<file path="config.mk">
export PLATFORM = asap7
export DESIGN_NAME = permutation_inverse
export DESIGN_NICKNAME = d
export VERILOG_FILES = /design/src/rtl/permutation_inverse_pkg.sv /design/src/rtl/inverse_permutation_function.sv /design/src/rtl/permutation_inverse.sv
export SDC_FILE = /design/constraint.sdc
export NUM_CORES = 1
export LEC_CHECK = 0
export BUFFER_PORTS_ARGS = -buffer_cell BUFx4_ASAP7_75t_R
export CAP_MARGIN = 0
export CORE_MARGIN = 2
export CORE_UTILIZATION = 54
export CORNER = BC
export CTS_CLUSTER_SIZE = 12
export DETAILED_ROUTE_END_ITERATION = 6
export PLACE_DENSITY_LB_ADDON = 0.05
export SLEW_MARGIN = 20
export SYNTH_ARGS = -nofsm -noshare
export SYNTH_HDL_FRONTEND = slang
export SYNTH_SLANG_ARGS = --single-unit
</file>
<file path="constraint.sdc">
# times in ps, capacitances in fF
create_clock -name clk -period 250 [get_ports clk]
set_clock_uncertainty 5 [all_clocks]
set_input_delay 37.5 -clock clk [delete_from_list [all_inputs] [get_ports clk]]
set_output_delay 37.5 -clock clk [all_outputs]
set_load 5 [all_outputs]
</file>
<file path="src/rtl/permutation_inverse_pkg.sv">
// rtl/permutation_inverse_pkg.sv - shared FSM encoding, round limit and lane-index helpers
package permutation_inverse_pkg;

    typedef enum logic [1:0] {
        ST_IDLE = 2'd0,
        ST_RUN  = 2'd1,
        ST_DONE = 2'd2
    } state_e;

    localparam int MAX_ROUNDS = 24;
    localparam int GRID       = 5;
    localparam int LANES      = GRID * GRID;

    // Flat bit index of lane (x,y) in the state vector.
    function automatic int lane_idx(input int x, input int y);
        return GRID * y + x;
    endfunction

endpackage

</file>
<file path="src/rtl/inverse_permutation_function.sv">
// rtl/inverse_permutation_function.sv - one combinational inverse lane-permutation round
module inverse_permutation_function
    import permutation_inverse_pkg::*;
#(
    parameter int WIDTH = 25
) (
    input  logic [WIDTH-1:0] state_in,
    output logic [WIDTH-1:0] state_out
);

    // out[x][y] = in[y][2*(x-y) mod 5]; the +10 keeps the modulus operand non-negative.
    always_comb begin
        state_out = '0;
        for (int x = 0; x < GRID; x++) begin
            for (int y = 0; y < GRID; y++) begin
                state_out[lane_idx(x, y)] = state_in[lane_idx(y, (2 * (x - y) + 10) % GRID)];
            end
        end
    end

endmodule

</file>
<file path="src/rtl/permutation_inverse.sv">
// rtl/permutation_inverse.sv - multi-round inverse permutation engine with start/done handshake
module permutation_inverse
    import permutation_inverse_pkg::*;
#(
    parameter int WIDTH = 25
) (
    input  logic             clk,
    input  logic             rst,
    input  logic             start,
    input  logic [4:0]       rounds,
    input  logic [WIDTH-1:0] data_in,
    output logic             ready,
    output logic             done,
    output logic             valid,
    output logic [WIDTH-1:0] result
);

    state_e           state_q, state_d;
    logic [WIDTH-1:0] data_q, data_d;
    logic [4:0]       cnt_q, cnt_d;
    logic [4:0]       rounds_q, rounds_d;
    logic             valid_q, valid_d;

    logic [WIDTH-1:0] round_out;
    logic [4:0]       rounds_sat;

    inverse_permutation_function #(.WIDTH(WIDTH)) u_round (
        .state_in  (data_q),
        .state_out (round_out)
    );

    // Clamp requested round count; one full period is MAX_ROUNDS.
    always_comb begin
        rounds_sat = (rounds > 5'(MAX_ROUNDS)) ? 5'(MAX_ROUNDS) : rounds;
    end

    // Next-state, datapath and round counter control.
    always_comb begin
        state_d  = state_q;
        data_d   = data_q;
        cnt_d    = cnt_q;
        rounds_d = rounds_q;
        valid_d  = valid_q;
        case (state_q)
            ST_IDLE: begin
                if (start) begin
                    data_d   = data_in;
                    rounds_d = rounds_sat;
                    cnt_d    = 5'd0;
                    valid_d  = 1'b0;
                    state_d  = (rounds_sat == 5'd0) ? ST_DONE : ST_RUN;
                end
            end
            ST_RUN: begin
                data_d = round_out;
                cnt_d  = cnt_q + 5'd1;
                if (cnt_q == rounds_q - 5'd1) begin
                    state_d = ST_DONE;
                end
            end
            ST_DONE: begin
                valid_d = 1'b1;
                state_d = ST_IDLE;
            end
            default: begin
                state_d = ST_IDLE;
            end
        endcase
    end

    // State register; reset aborts any run without a done pulse.
    always_ff @(posedge clk or negedge rst) begin
        if (!rst) begin
            state_q  <= ST_IDLE;
            data_q   <= '0;
            cnt_q    <= 5'd0;
            rounds_q <= 5'd0;
            valid_q  <= 1'b0;
        end else begin
            state_q  <= state_d;
            data_q   <= data_d;
            cnt_q    <= cnt_d;
            rounds_q <= rounds_d;
            valid_q  <= valid_d;
        end
    end

    // Handshake outputs decoded from the state; valid also covers the done cycle.
    always_comb begin
        ready  = (state_q == ST_IDLE);
        done   = (state_q == ST_DONE);
        valid  = valid_q | (state_q == ST_DONE);
        result = data_q;
    end

endmodule

</file>
After elaboration in Yosys (flattened, before gate mapping)
Index checks and enable logic that the tools add are counted.
{"block": "word_totals", "regBits": 38, "latch_bits": 0, "ram_bits": 0, "romBits": 0, "input_bits": 33, "output_inout_bits": 28, "elab_cells": 36, "n_memories": 0}
{"block": "classes", "addsub": 2, "mul": 0, "div": 0, "order_cmp": 1, "eq_ne": 5, "shifts": 0, "muxes": 11, "n_bitwise": 2, "reduce_logical": 9}
{"operator": "one-hot mux 25 bit (2 select lines)", "count": 1}
{"operator": "2-to-1 mux 25 bit", "count": 1}
{"operator": "2-to-1 mux 5 bit", "count": 2}
{"operator": "one-hot mux 5 bit (2 select lines)", "count": 1}
{"operator": "AND reduction 2 bit", "count": 4}
{"operator": "2-to-1 mux 2 bit", "count": 3}
{"operator": "adder 5 x 1 -> 5 bit, second input constant", "count": 1}
{"operator": "equality test 5 bit", "count": 1}
{"operator": "greater-than comparator 5 bit, second input constant", "count": 1}
{"operator": "zero test 5 bit", "count": 1}
{"operator": "subtractor 5 x 1 -> 5 bit, second input constant", "count": 1}
{"operator": "inequality test 2 bit, second input constant", "count": 2}
{"operator": "one-hot mux 2 bit (2 select lines)", "count": 1}
{"operator": "nonzero test 2 bit", "count": 2}
{"operator": "AND reduction 3 bit", "count": 1}
{"operator": "equality test 2 x 1 -> 1 bit, second input constant", "count": 1}
{"operator": "equality test 2 bit, second input constant", "count": 1}
{"operator": "zero test 2 bit", "count": 1}
{"operator": "one-hot mux 1 bit (2 select lines)", "count": 1}
{"operator": "2-to-1 mux 1 bit", "count": 1}
{"operator": "NOT 1 bit", "count": 1}
{"operator": "bitwise OR 1 bit", "count": 1}

Logic depth before layout (Yosys ltp)
Gate-level depths: netlist of the first run.
{"block": "depth", "depth_word": 6, "depth_mapped": 5, "depth_no_buf": 5}

By module
From an unflattened synthesis of the first run, not the netlist that was laid out.
{"block": "unflattened", "cells_unflattened": 267, "area_unflattened_um2": 33.869}
{"mod": "permutation_inverse", "instances": 1, "cells_per_inst": 242, "area_each_um2": 32.047}
{"mod": "inverse_permutation_function", "instances": 1, "cells_per_inst": 25, "area_each_um2": 1.822}

Least setup slack after synthesis of the first run
Ideal clock, no wire load.
{"block": "synth_timing", "kind": "register to register", "from": "register cnt_q[2]", "to": "register state_q[1]", "arrival_time_ps": 156.6, "setup_slack_ps": 72.9, "stages_incl_launch_ff": 6, "n_path_buf": 0, "synth_period_minus_slack_ps": 177.1, "path_cell_list": "DFFASRHQNx1 XOR2x2 OR5x1 AND3x1 OA211x2 AOI211x1"}
{"block": "synth_via", "elab_chain_len": 3}
{"item": "from (decl)", "line_no": "permutation_inverse.sv:20", "rtl": "logic [4:0] cnt_q, cnt_d;"}
{"item": "from (signal assigned)", "line_no": "permutation_inverse.sv:82", "rtl": "cnt_q <= cnt_d;"}
{"item": "equality test 5 bit", "line_no": "permutation_inverse.sv:57", "rtl": "if (cnt_q == rounds_q - 5'd1) begin"}
{"item": "inequality test 2 bit (no source line)"}
{"item": "AND reduction 2 bit (no source line)"}
{"item": "to (signal assigned)", "line_no": "permutation_inverse.sv:80", "rtl": "state_q <= state_d;"}
{"item": "to (decl)", "line_no": "permutation_inverse.sv:18", "rtl": "state_e state_q, state_d;"}
No other way between the ends.
A chain may end at the register's enable or synchronous reset.

Worst setup path in the final report of the first run
{"block": "layout_timing", "from": "register state_q[0]", "to": "output valid"}
{"block": "layout_via", "elab_chain_len": 2}
{"item": "equality test 2 bit", "line_no": "permutation_inverse.sv:92", "rtl": "valid = valid_q | (state_q == ST_DONE);"}
{"item": "bitwise OR 1 bit", "line_no": "permutation_inverse.sv:92"}
{"item": "to (decl)", "line_no": "permutation_inverse.sv:14", "rtl": "output logic valid,"}
No other way between the ends.

==> results of run 1 <==
-- area by class of cell --
class                   instances  area [sq um]
repair buffers                 64          6.52
clock buffers                   7         0.671
clock inverters                 1         0.102
tie cells                      38          1.66
inverters                      34          1.50
well taps                      54          1.57
multi-input cells             148          14.4
flip-flops and latches         38          14.4
fillers                       319          14.2
-- synth_stat cells --
cell type and number:
AO21x1 29, NAND3x1 1, AND4x1 1, INVx2 1, BUFx4f 2, XNOR2x2 2
AND2x2 4, AOI211x1 1, DFFASRHQNx1 38, OR4x2 2, OR5x1 3, OAI21x1 2
INVx1 33, OA211x2 5, NOR2x1 26, AOI21x1 3, TIEHIx1 1, AND3x1 30
NAND2x1 8, OAI22x1 1, BUFx2 12, XOR2x2 4, AO21x2 1, OA21x2 25
-- state kept, by name, summed over array words and instances (netlist names) --
| name | flops |
|---|---|
| cnt_q | 5 |
| result | 25 |
| rounds_q | 5 |
| state_q | 2 |
| valid_q | 1 |
-- timing repair --
| action | in CTS | in global routing |
|---|---|---|
| resized for setup | 0 | 0 |
| hold buffers | 0 | 1 |
| hold endpoints to repair | 0 | 6 |
-- worst register-to-register path: stages (launching register included) --
cell	delay, ps
DFFASRHQNx1	65
BUFx3	47
AND3x1	51
OA21x2	16
AO21x1	12
-- per-layer routing --
metal	track usage, %	up-vias	wire length (microns)
M1	-	925	-
M2	14.0	1297	254
M3	11.2	181	308
M4	3.61	40	94
M5	2.83	0	48
M6	0	0	0
M7	0	-	0
-- worst paths after layout --
path | startpoint | cells after the start | slack, ps | endpoint
setup / recovery | state_q[0]$_DFFE_PN0P_ | 3 | 40 | valid
hold / removal | rounds[4] | 2 | 10 | rounds_q[4]$_DFFE_PN0P_
setup reg to reg | state_q[0]$_DFFE_PN0P_ | 4 | 42 | result[24]$_DFFE_PN0P_
hold reg to reg | result[2]$_DFFE_PN0P_ | 1 | 38 | result[2]$_DFFE_PN0P_
max in group asynchronous | rst | 2 | 205 | cnt_q[1]$_DFFE_PN0P_
min in group asynchronous | rst | 2 | 10 | rounds_q[4]$_DFFE_PN0P_
-- metrics by stage --
stage / std cells / total power, uW / worst slack, ps / utilization [%] / area, sq um
2_1_floorplan: 272 / 1220 / 72.9 / - / 33.1
3_3_place_gp: 375 / 1440 / 55.3 / 72.6 / 40.0
3_5_place_dp: 375 / 1440 / 52.4 / 72.6 / 40.0
4_1_cts: 383 / 1580 / 38.1 / 74.0 / 40.8
5_1_grt: 384 / 1630 / 30.8 / 74.2 / 40.9
6_report: 384 / 1580 / 39.6 / 74.2 / 40.9
-- report_power, final --
| group | internal (uW) | total (uW) | switching (uW) |
|---|---|---|---|
| clock network | 62.7 | 142 | 79.3 |
| logic | 471 | 947 | 477 |
| registers | 373 | 488 | 115 |
| total | 907 | 1580 | 671 |
-- cells by family (layout without fill, tap and decap cells) --
family / Yosys count / count (layout) / share of synthesized area, %
buffers and inverters: 48 / 106 / 8.29
AOI/OAI and AO/OA: 67 / 67 / 21.2
other: 1 / 38 / 0.139
xor gates and xnor gates: 6 / 6 / 3.06
DFF: 38 / 38 / 45.7
and+or+nand+nor: 75 / 75 / 21.6
==> out/qor.yml, run 1 <==
status: "finished, final reports clean"
grt_util_all_layers_pct: 6.39
synth_area_sq_um: 31.5
cts_root_buf: "BUFx2"
rsz0062_at_grt: "false"
drc: 0
path_cells: "INVx2 > OAI21x1 > BUFx4"
drive_gt1_share_pct: 35.2
synth_top_area_cell: "DFFASRHQNx1"
clk_pin_slew_ps: 27
totalWireLength_microns: 705
layout_commonest_cell: "BUFx4"
period_share_pct: 84.1
h-tree-depth: 2
crit_buf_inv: 2
cts_sinks: 38
die_h_microns: 11.6
coreArea_sq_um: 55.1
worst_pin_slew_ps: 111
syn-instance-count: 235
io_buffers: 60
fp.dieW_microns: 11.6
yosysUniqueCellTypes: 24
vias_per_cell: 6.36
yosys_register_bits: 38
hold_path_class: "in -> reg"
critPathTopFamily: "flip-flops"
leakagePower_uw: 0.0200
row_count: 27
initial_core_util_pct: 57.1
final_cell_mix: "60 x BUFx4, 38 x DFFASRHQNx1, 38 x TIEHIx1"
arrival_ps: 168
worstSetupStartpointType: "register"
hpwl_microns: 540
grt_max_degree: 41
globalplace.congestion: 0.575
synth_area_leaders: "DFFASRHQNx1 46%, AND3x1 8.3%, OA21x2 8.1%"
synth_top_area_share_pct: 45.7
maxCapViolCount: 0
area_growth_pct: 29.8
insertion_delay_ps: 39
post_cts.repair.setup_buffers: 0
tritoncts: "built"
critPathKind: "reg -> out"
slowest_delay_ps: 65
grt_pass1_vias: 2218
yosysWarnings: 1
cp_slowest_cell: "DFFASRHQNx1"
power_density_nw_per_um2: 38600
pin_count: 61
critical_path_required_ps: 208
die-area_sq_um: 135
whs_ps: 9.59
nets: 362
slew_viol_final: 0
hold_viol_final: 0
ir_worst_vdd_uv: 9350
syn_avg_cell_area_sq_um: 0.134
fmax_mhz: 4750
worstSetupEndpointType: "primary output"
drtIter0Drc: 67
via_count: 2443
first_pass_iters: 4
grt_pass1_wl_mm: 1.12
slew-limit-headroom_pct: 65.3
cts_made_buffers: 5
cts_buffer_depth: 2
min_period_ps: 210
synth_seq_area_share_pct: 45.7
grt_overflow_total: 0
tns_ps: 0
ant_nets: 0
setup_violations: 0
wl_per_cell_microns: 1.84
worstPathMaxFanout: 8
num_antenna_cells: 0
Note: power is estimated with default switching activity, not from simulation.
==> inputs of run 2 (changes only) <==
--- a/config.mk
+++ b/config.mk
@@ -8,7 +8,7 @@
 export BUFFER_PORTS_ARGS = -buffer_cell BUFx4_ASAP7_75t_R
 export CAP_MARGIN = 0
 export CORE_MARGIN = 2
-export CORE_UTILIZATION = 54
+export CORE_UTILIZATION = 49
 export CORNER = BC
 export CTS_CLUSTER_SIZE = 12
 export DETAILED_ROUTE_END_ITERATION = 6
==> constraint.sdc (replaced) <==
# times in ps, capacitances in fF
create_clock -name clk -period 189 [get_ports clk]
set_clock_uncertainty 5 [all_clocks]
set_input_delay 28.35 -clock clk [delete_from_list [all_inputs] [get_ports clk]]
set_output_delay 28.35 -clock clk [all_outputs]
set_load 5 [all_outputs]
==> run 2 against run 1 <==
Against the previous run: non-clock buffer count up 13; routed wire length up 3.7%; register-to-register slack worse by 36 ps; global-route usage down 0.20 points; power up 38%; critical path type is now reg -> reg; critical endpoint is now state_q[1]$_DFFE_PN0P_; largest cell class unchanged; highest routed layer unchanged.
==> out/qor.yml, run 2 (synthesized netlist as in run 1, its figures left out) <==
status: "finished, final reports clean"
ir_worst_vdd_uv: 10600
slew-limit-headroom_pct: 75.7
worstSetupStartpointType: "register"
setup_violations: 0
leakagePower_uw: 0.0214
maxCapViolCount: 0
post-route-util_pct: 68.2
coreArea_sq_um: 62.2
initial_core_util_pct: 50.7
clk_pin_slew_ps: 26
row_count: 29
cts_made_buffers: 5
drc: 0
io_buffers: 60
ctsResizeCount: 0
area_growth_pct: 34.6
hold_path_class: "in -> async"
fp.dieW_microns: 12.0
cts_buffer_depth: 2
totalWireLength_microns: 731
worst_pin_slew_ps: 77.9
slew_viol_final: 0
first_pass_iters: 4
insertion_delay_ps: 39
arrival_ps: 203
tns_ps: 0
grt_overflow_total: 0
vias_per_cell: 6.21
worstSetupEndpointType: "register"
die_h_microns: 12.0
critical_path_required_ps: 209
drive_gt1_share_pct: 37.6
tritoncts: "built"
grt_util_all_layers_pct: 6.19
drtIter0Drc: 111
largest_reg_flops: 25
nets: 375
cts_root_buf: "BUFx2"
via_count: 2489
globalplace.congestion: 0.538
period_share_pct: 96.8
layout_commonest_cell: "BUFx4"
ant_nets: 0
critPathKind: "reg -> reg"
final.setup.worst_slack_ps: 5.98
worstPathMaxFanout: 6
num_antenna_cells: 0
grt_pass1_wl_mm: 1.18
grt_max_degree: 39
die-area_sq_um: 144
power_density_nw_per_um2: 51300
fmax_mhz: 5460
cts_sinks: 38
rsz0062_at_grt: "false"
wl_per_cell_microns: 1.82
pin_count: 61
power_uw: 2170
min_period_ps: 183
final_cell_mix: "60 x BUFx4, 38 x DFFASRHQNx1, 38 x TIEHIx1"
hpwl_microns: 561
hold_viol_final: 0
grt_pass1_vias: 2272
h-tree-depth: 2
dp_slack_ps: 11.8
-- run 2: changes by cell type in the layout (fill, tap and decap cells not counted), sizes merged --
| cell | before | now |
|---|---|---|
| BUF | 71 | 85 |
| INV | 35 | 34 |
-- run 2: what timing repair did --
action / CTS / global route
endpoints found under the setup margin: 1 / 1
hold buffers: 1 / 2
endpoints found under the hold margin: 38 / 2
setup buffers: 3 / 2
-- run 2: final cells by class --
type / instances / area (sq um)
fillers: 352 / 19.8
multi-input cells: 148 / 14.4
flip-flops and latches: 38 / 14.4
repair buffers: 77 / 7.86
well taps: 58 / 1.69
tie cells: 38 / 1.66
inverters: 34 / 1.50
clock buffers: 8 / 0.846
-- run 2: stage by stage --
stage | std cells | hold WS (ps) | cell area (sq um)
after floorplan | 272 | 6.45 | 33.1
after global placement | 385 | 36.4 | 40.9
after detailed placement | 385 | 37.3 | 40.9
after CTS | 397 | 1.03 | 42.1
after global routing | 401 | 0.489 | 42.4
final | 401 | 0.798 | 42.4
-- run 2: per-layer routing --
| layer | vias up | GRT usage [%] | wire length (microns) |
|---|---|---|---|
| M7 | - | 0 | 0 |
| M1 | 951 | - | - |
| M3 | 156 | 11.2 | 328 |
| M4 | 43 | 2.64 | 80 |
| M2 | 1339 | 14.1 | 278 |
| M5 | 0 | 2.55 | 44 |
| M6 | 0 | 0 | 0 |
-- run 2: path summary, 6_finish.rpt --
check	startpoint	to	slack (ps)	depth (start not counted)
max	cnt_q[1]$_DFFE_PN0P_	state_q[1]$_DFFE_PN0P_	6	5
min	rst	result[19]$_DFFE_PN0P_	0.8	2
max reg2reg	cnt_q[1]$_DFFE_PN0P_	state_q[1]$_DFFE_PN0P_	6	5
min reg2reg	result[3]$_DFFE_PN0P_	result[3]$_DFFE_PN0P_	39	1
max in group asynchronous	rst	rounds_q[4]$_DFFE_PN0P_	153	2
min in group clk	rounds[1]	rounds_q[1]$_DFFE_PN0P_	9	3
-- run 2: where the power goes --
group | internal (uW) | leakage (uW) | switching, uW
Clock | 102 | 0.000641 | 99.0
Sequential | 494 | 0.00430 | 134
Combinational | 680 | 0.0164 | 665
Total | 1280 | 0.0214 | 898
-- run 2: worst max-delay path: stages, from the launching register on --
cell and delay, ps:
DFFASRHQNx1 60, XOR2x2 25, OR4x2 30, AND3x1 12
OA211x2 24, AOI211x1 11
==> inputs of run 3 (changes only) <==
--- a/config.mk
+++ b/config.mk
@@ -8,7 +8,7 @@
 export BUFFER_PORTS_ARGS = -buffer_cell BUFx4_ASAP7_75t_R
 export CAP_MARGIN = 0
 export CORE_MARGIN = 2
-export CORE_UTILIZATION = 49
+export CORE_UTILIZATION = 50
 export CORNER = BC
 export CTS_CLUSTER_SIZE = 12
 export DETAILED_ROUTE_END_ITERATION = 6
@@ -16,4 +16,6 @@
 export SLEW_MARGIN = 20
 export SYNTH_ARGS = -nofsm -noshare
 export SYNTH_HDL_FRONTEND = slang
+export SYNTH_HIERARCHICAL = 1
+export SYNTH_MINIMUM_KEEP_SIZE = 0
 export SYNTH_SLANG_ARGS = --single-unit
==> run 3 against run 2 <==
Against the previous run: non-clock buffer count grew 5; global-route usage about the same; final cell count rose by 2.7%; synthesized cell count up 14%; sequential cell count is the same; via count is 3.3% higher; utilization down 0.35 points; register-to-register slack better by 5 ps; count of clock-buffer cells in the layout shrank 2; critical path type is now reg -> out.
==> out/qor.yml, run 3 <==
status: "finished, final reports clean"
h-tree-depth: 2
synth_top_area_cell: "DFFASRHQNx1"
synthArstFlopShare_pct: 100
worstSetupStartpointType: "register"
synth_most_common_cell: "DFFASRHQNx1"
synth_area_leaders: "DFFASRHQNx1 43%, AND3x1 9.0%, OA21x2 8.7%"
initial_core_util_pct: 53.0
final.setup.worst_slack_ps: 7.75
grt_pass1_vias: 2365
io_buffers: 60
worstPathMaxFanout: 16
drtIter0Drc: 85
largest_reg_flops: 25
drt-m2-wl_microns: 290
wl_per_cell_microns: 1.81
regArea_sq_um: 14.4
drc: 0
m4_wirelength_microns: 90
row_count: 29
final_cell_mix: "59 x BUFx4, 38 x DFFASRHQNx1, 38 x TIEHIx1"
worst_pin_slew_ps: 76.0
pin_count: 61
yosysUniqueCellTypes: 25
stdcell_count: 412
arrival_ps: 148
layout_commonest_cell: "BUFx4"
synth_top_area_share_pct: 42.5
cts_buffer_depth: 2
ir_worst_vdd_uv: 10800
tns_ps: 0
multi_input_area_sq_um: 14.9
synth_seq_area_share_pct: 42.5
worstSetupEndpointType: "primary output"
maxCapViolCount: 0
drive_gt1_share_pct: 44.4
min_period_ps: 181
postLayoutCellArea_sq_um: 43.3
vias_per_cell: 6.24
coreArea_sq_um: 63.8
insertion_delay_ps: 40
synthTopCellsByCount: "38 x DFFASRHQNx1, 35 x AND3x1, 34 x BUFx2"
ant_nets: 0
wl_m3_microns: 341
hold_viol_final: 0
first_pass_iters: 3
syn_avg_cell_area_sq_um: 0.127
cts_root_buf: "BUFx2"
dp_slack_ps: 7.64
globalplace.congestion: 0.535
fillCellCount: 353
clk_pin_slew_ps: 26
setup_violations: 0
tritoncts: "built"
critical_path_required_ps: 156
grt_util_all_layers_pct: 6.14
fp.dieW_microns: 12.2
power_density_nw_per_um2: 56100
area_growth_pct: 27.9
rsz0062_at_grt: "false"
cts_sinks: 38
totalWireLength_microns: 744
synthFlopType: "DFFASRHQNx1"
nets: 386
place_area_sq_um: 41.2
slew_viol_final: 0
place_inst: 391
critPathKind: "reg -> out"
syn-instance-count: 267
slew-limit-headroom_pct: 76.3
via_count: 2572
post-route-util_pct: 67.9
num_antenna_cells: 0
hold_path_class: "in -> reg"
leakagePower_uw: 0.0249
grt_max_degree: 39
yosys_register_bits: 38
grt_overflow_total: 0
cts_made_buffers: 5
synth_area_sq_um: 33.9
grt_pass1_wl_mm: 1.20
period_share_pct: 95.9
die-area_sq_um: 150
die_h_microns: 12.2
hpwl_microns: 547
fmax_mhz: 5520
yosysWarnings: 33
run 3: final timing paths:
path / startpoint / end / slack [ps] / depth (start not counted)
setup reg to reg: state_q[1]$_DFFE_PN0P_ / result[22]$_DFFE_PN0P_ / 11 / 7
max in group asynchronous: rst / rounds_q[0]$_DFFE_PN0P_ / 143 / 3
setup / recovery: state_q[0]$_DFFE_PN0P_ / valid / 8 / 4
hold / removal: rounds[2] / rounds_q[2]$_DFFE_PN0P_ / 8 / 3
hold reg to reg: result[3]$_DFFE_PN0P_ / result[3]$_DFFE_PN0P_ / 47 / 2
min in group asynchronous: rst / result[14]$_DFFE_PN0P_ / 11 / 3
run 3: routing by layer:
layer	track usage [%]	part of all wire (%)	vias up
M7	0	0	-
M6	0	0	0
M5	1.55	3.0	0
M4	2.73	12	31
M3	11.4	46	185
M2	14.3	39	1376
M1	-	-	980
run 3: worst max-delay path, cell delays in order (launching register included):
cell         delay, ps
DFFASRHQNx1         52
INVx3               10
BUFx12f             16
OAI21x1             14
BUFx6f              16
run 3: repair_timing:
action                     4_1_cts  5_1_grt
setup endpoints to repair        3       14
pin swaps                        0        1
cloned                           2        0
hold endpoints to repair        40        2
setup buffers                    3        4
hold buffers                     3        1
gates resized for setup          4        4
run 3: cell families (layout without fill, tap and decap cells):
family | Yosys count | count (layout) | share of synthesized area (%)
compound gates | 43 | 43 | 13.0
xor+xnor | 6 | 6 | 2.84
buf+inv | 74 | 124 | 13.6
flops | 38 | 38 | 42.5
other cells | 1 | 38 | 0.129
simple gates | 105 | 105 | 27.9
run 3: layout make-up:
type,instances,area share [%]
Inverter,34,3.50
Clock buffer,6,1.24
Timing Repair Buffer,82,19.6
Tap cell,58,3.90
Multi-Input combinational cell,154,34.3
Tie cell,38,3.84
Clock inverter,2,0.336
Sequential cell,38,33.2
run 3: power breakdown:
part           switching [uW]  internal (uW)  leakage [uW]
combinational             782            869        0.0200
clock                     107           65.6      0.000468
sequential               81.2            525       0.00446
run 3: through the flow:
stage / hold WS [ps] / total power [uW]
after floorplan: 6.45 / 1960
after global placement: 36.9 / 2180
after detailed placement: 36.6 / 2190
after CTS: 2.36 / 2410
after global routing: 6.45 / 2520
final: 8.47 / 2430
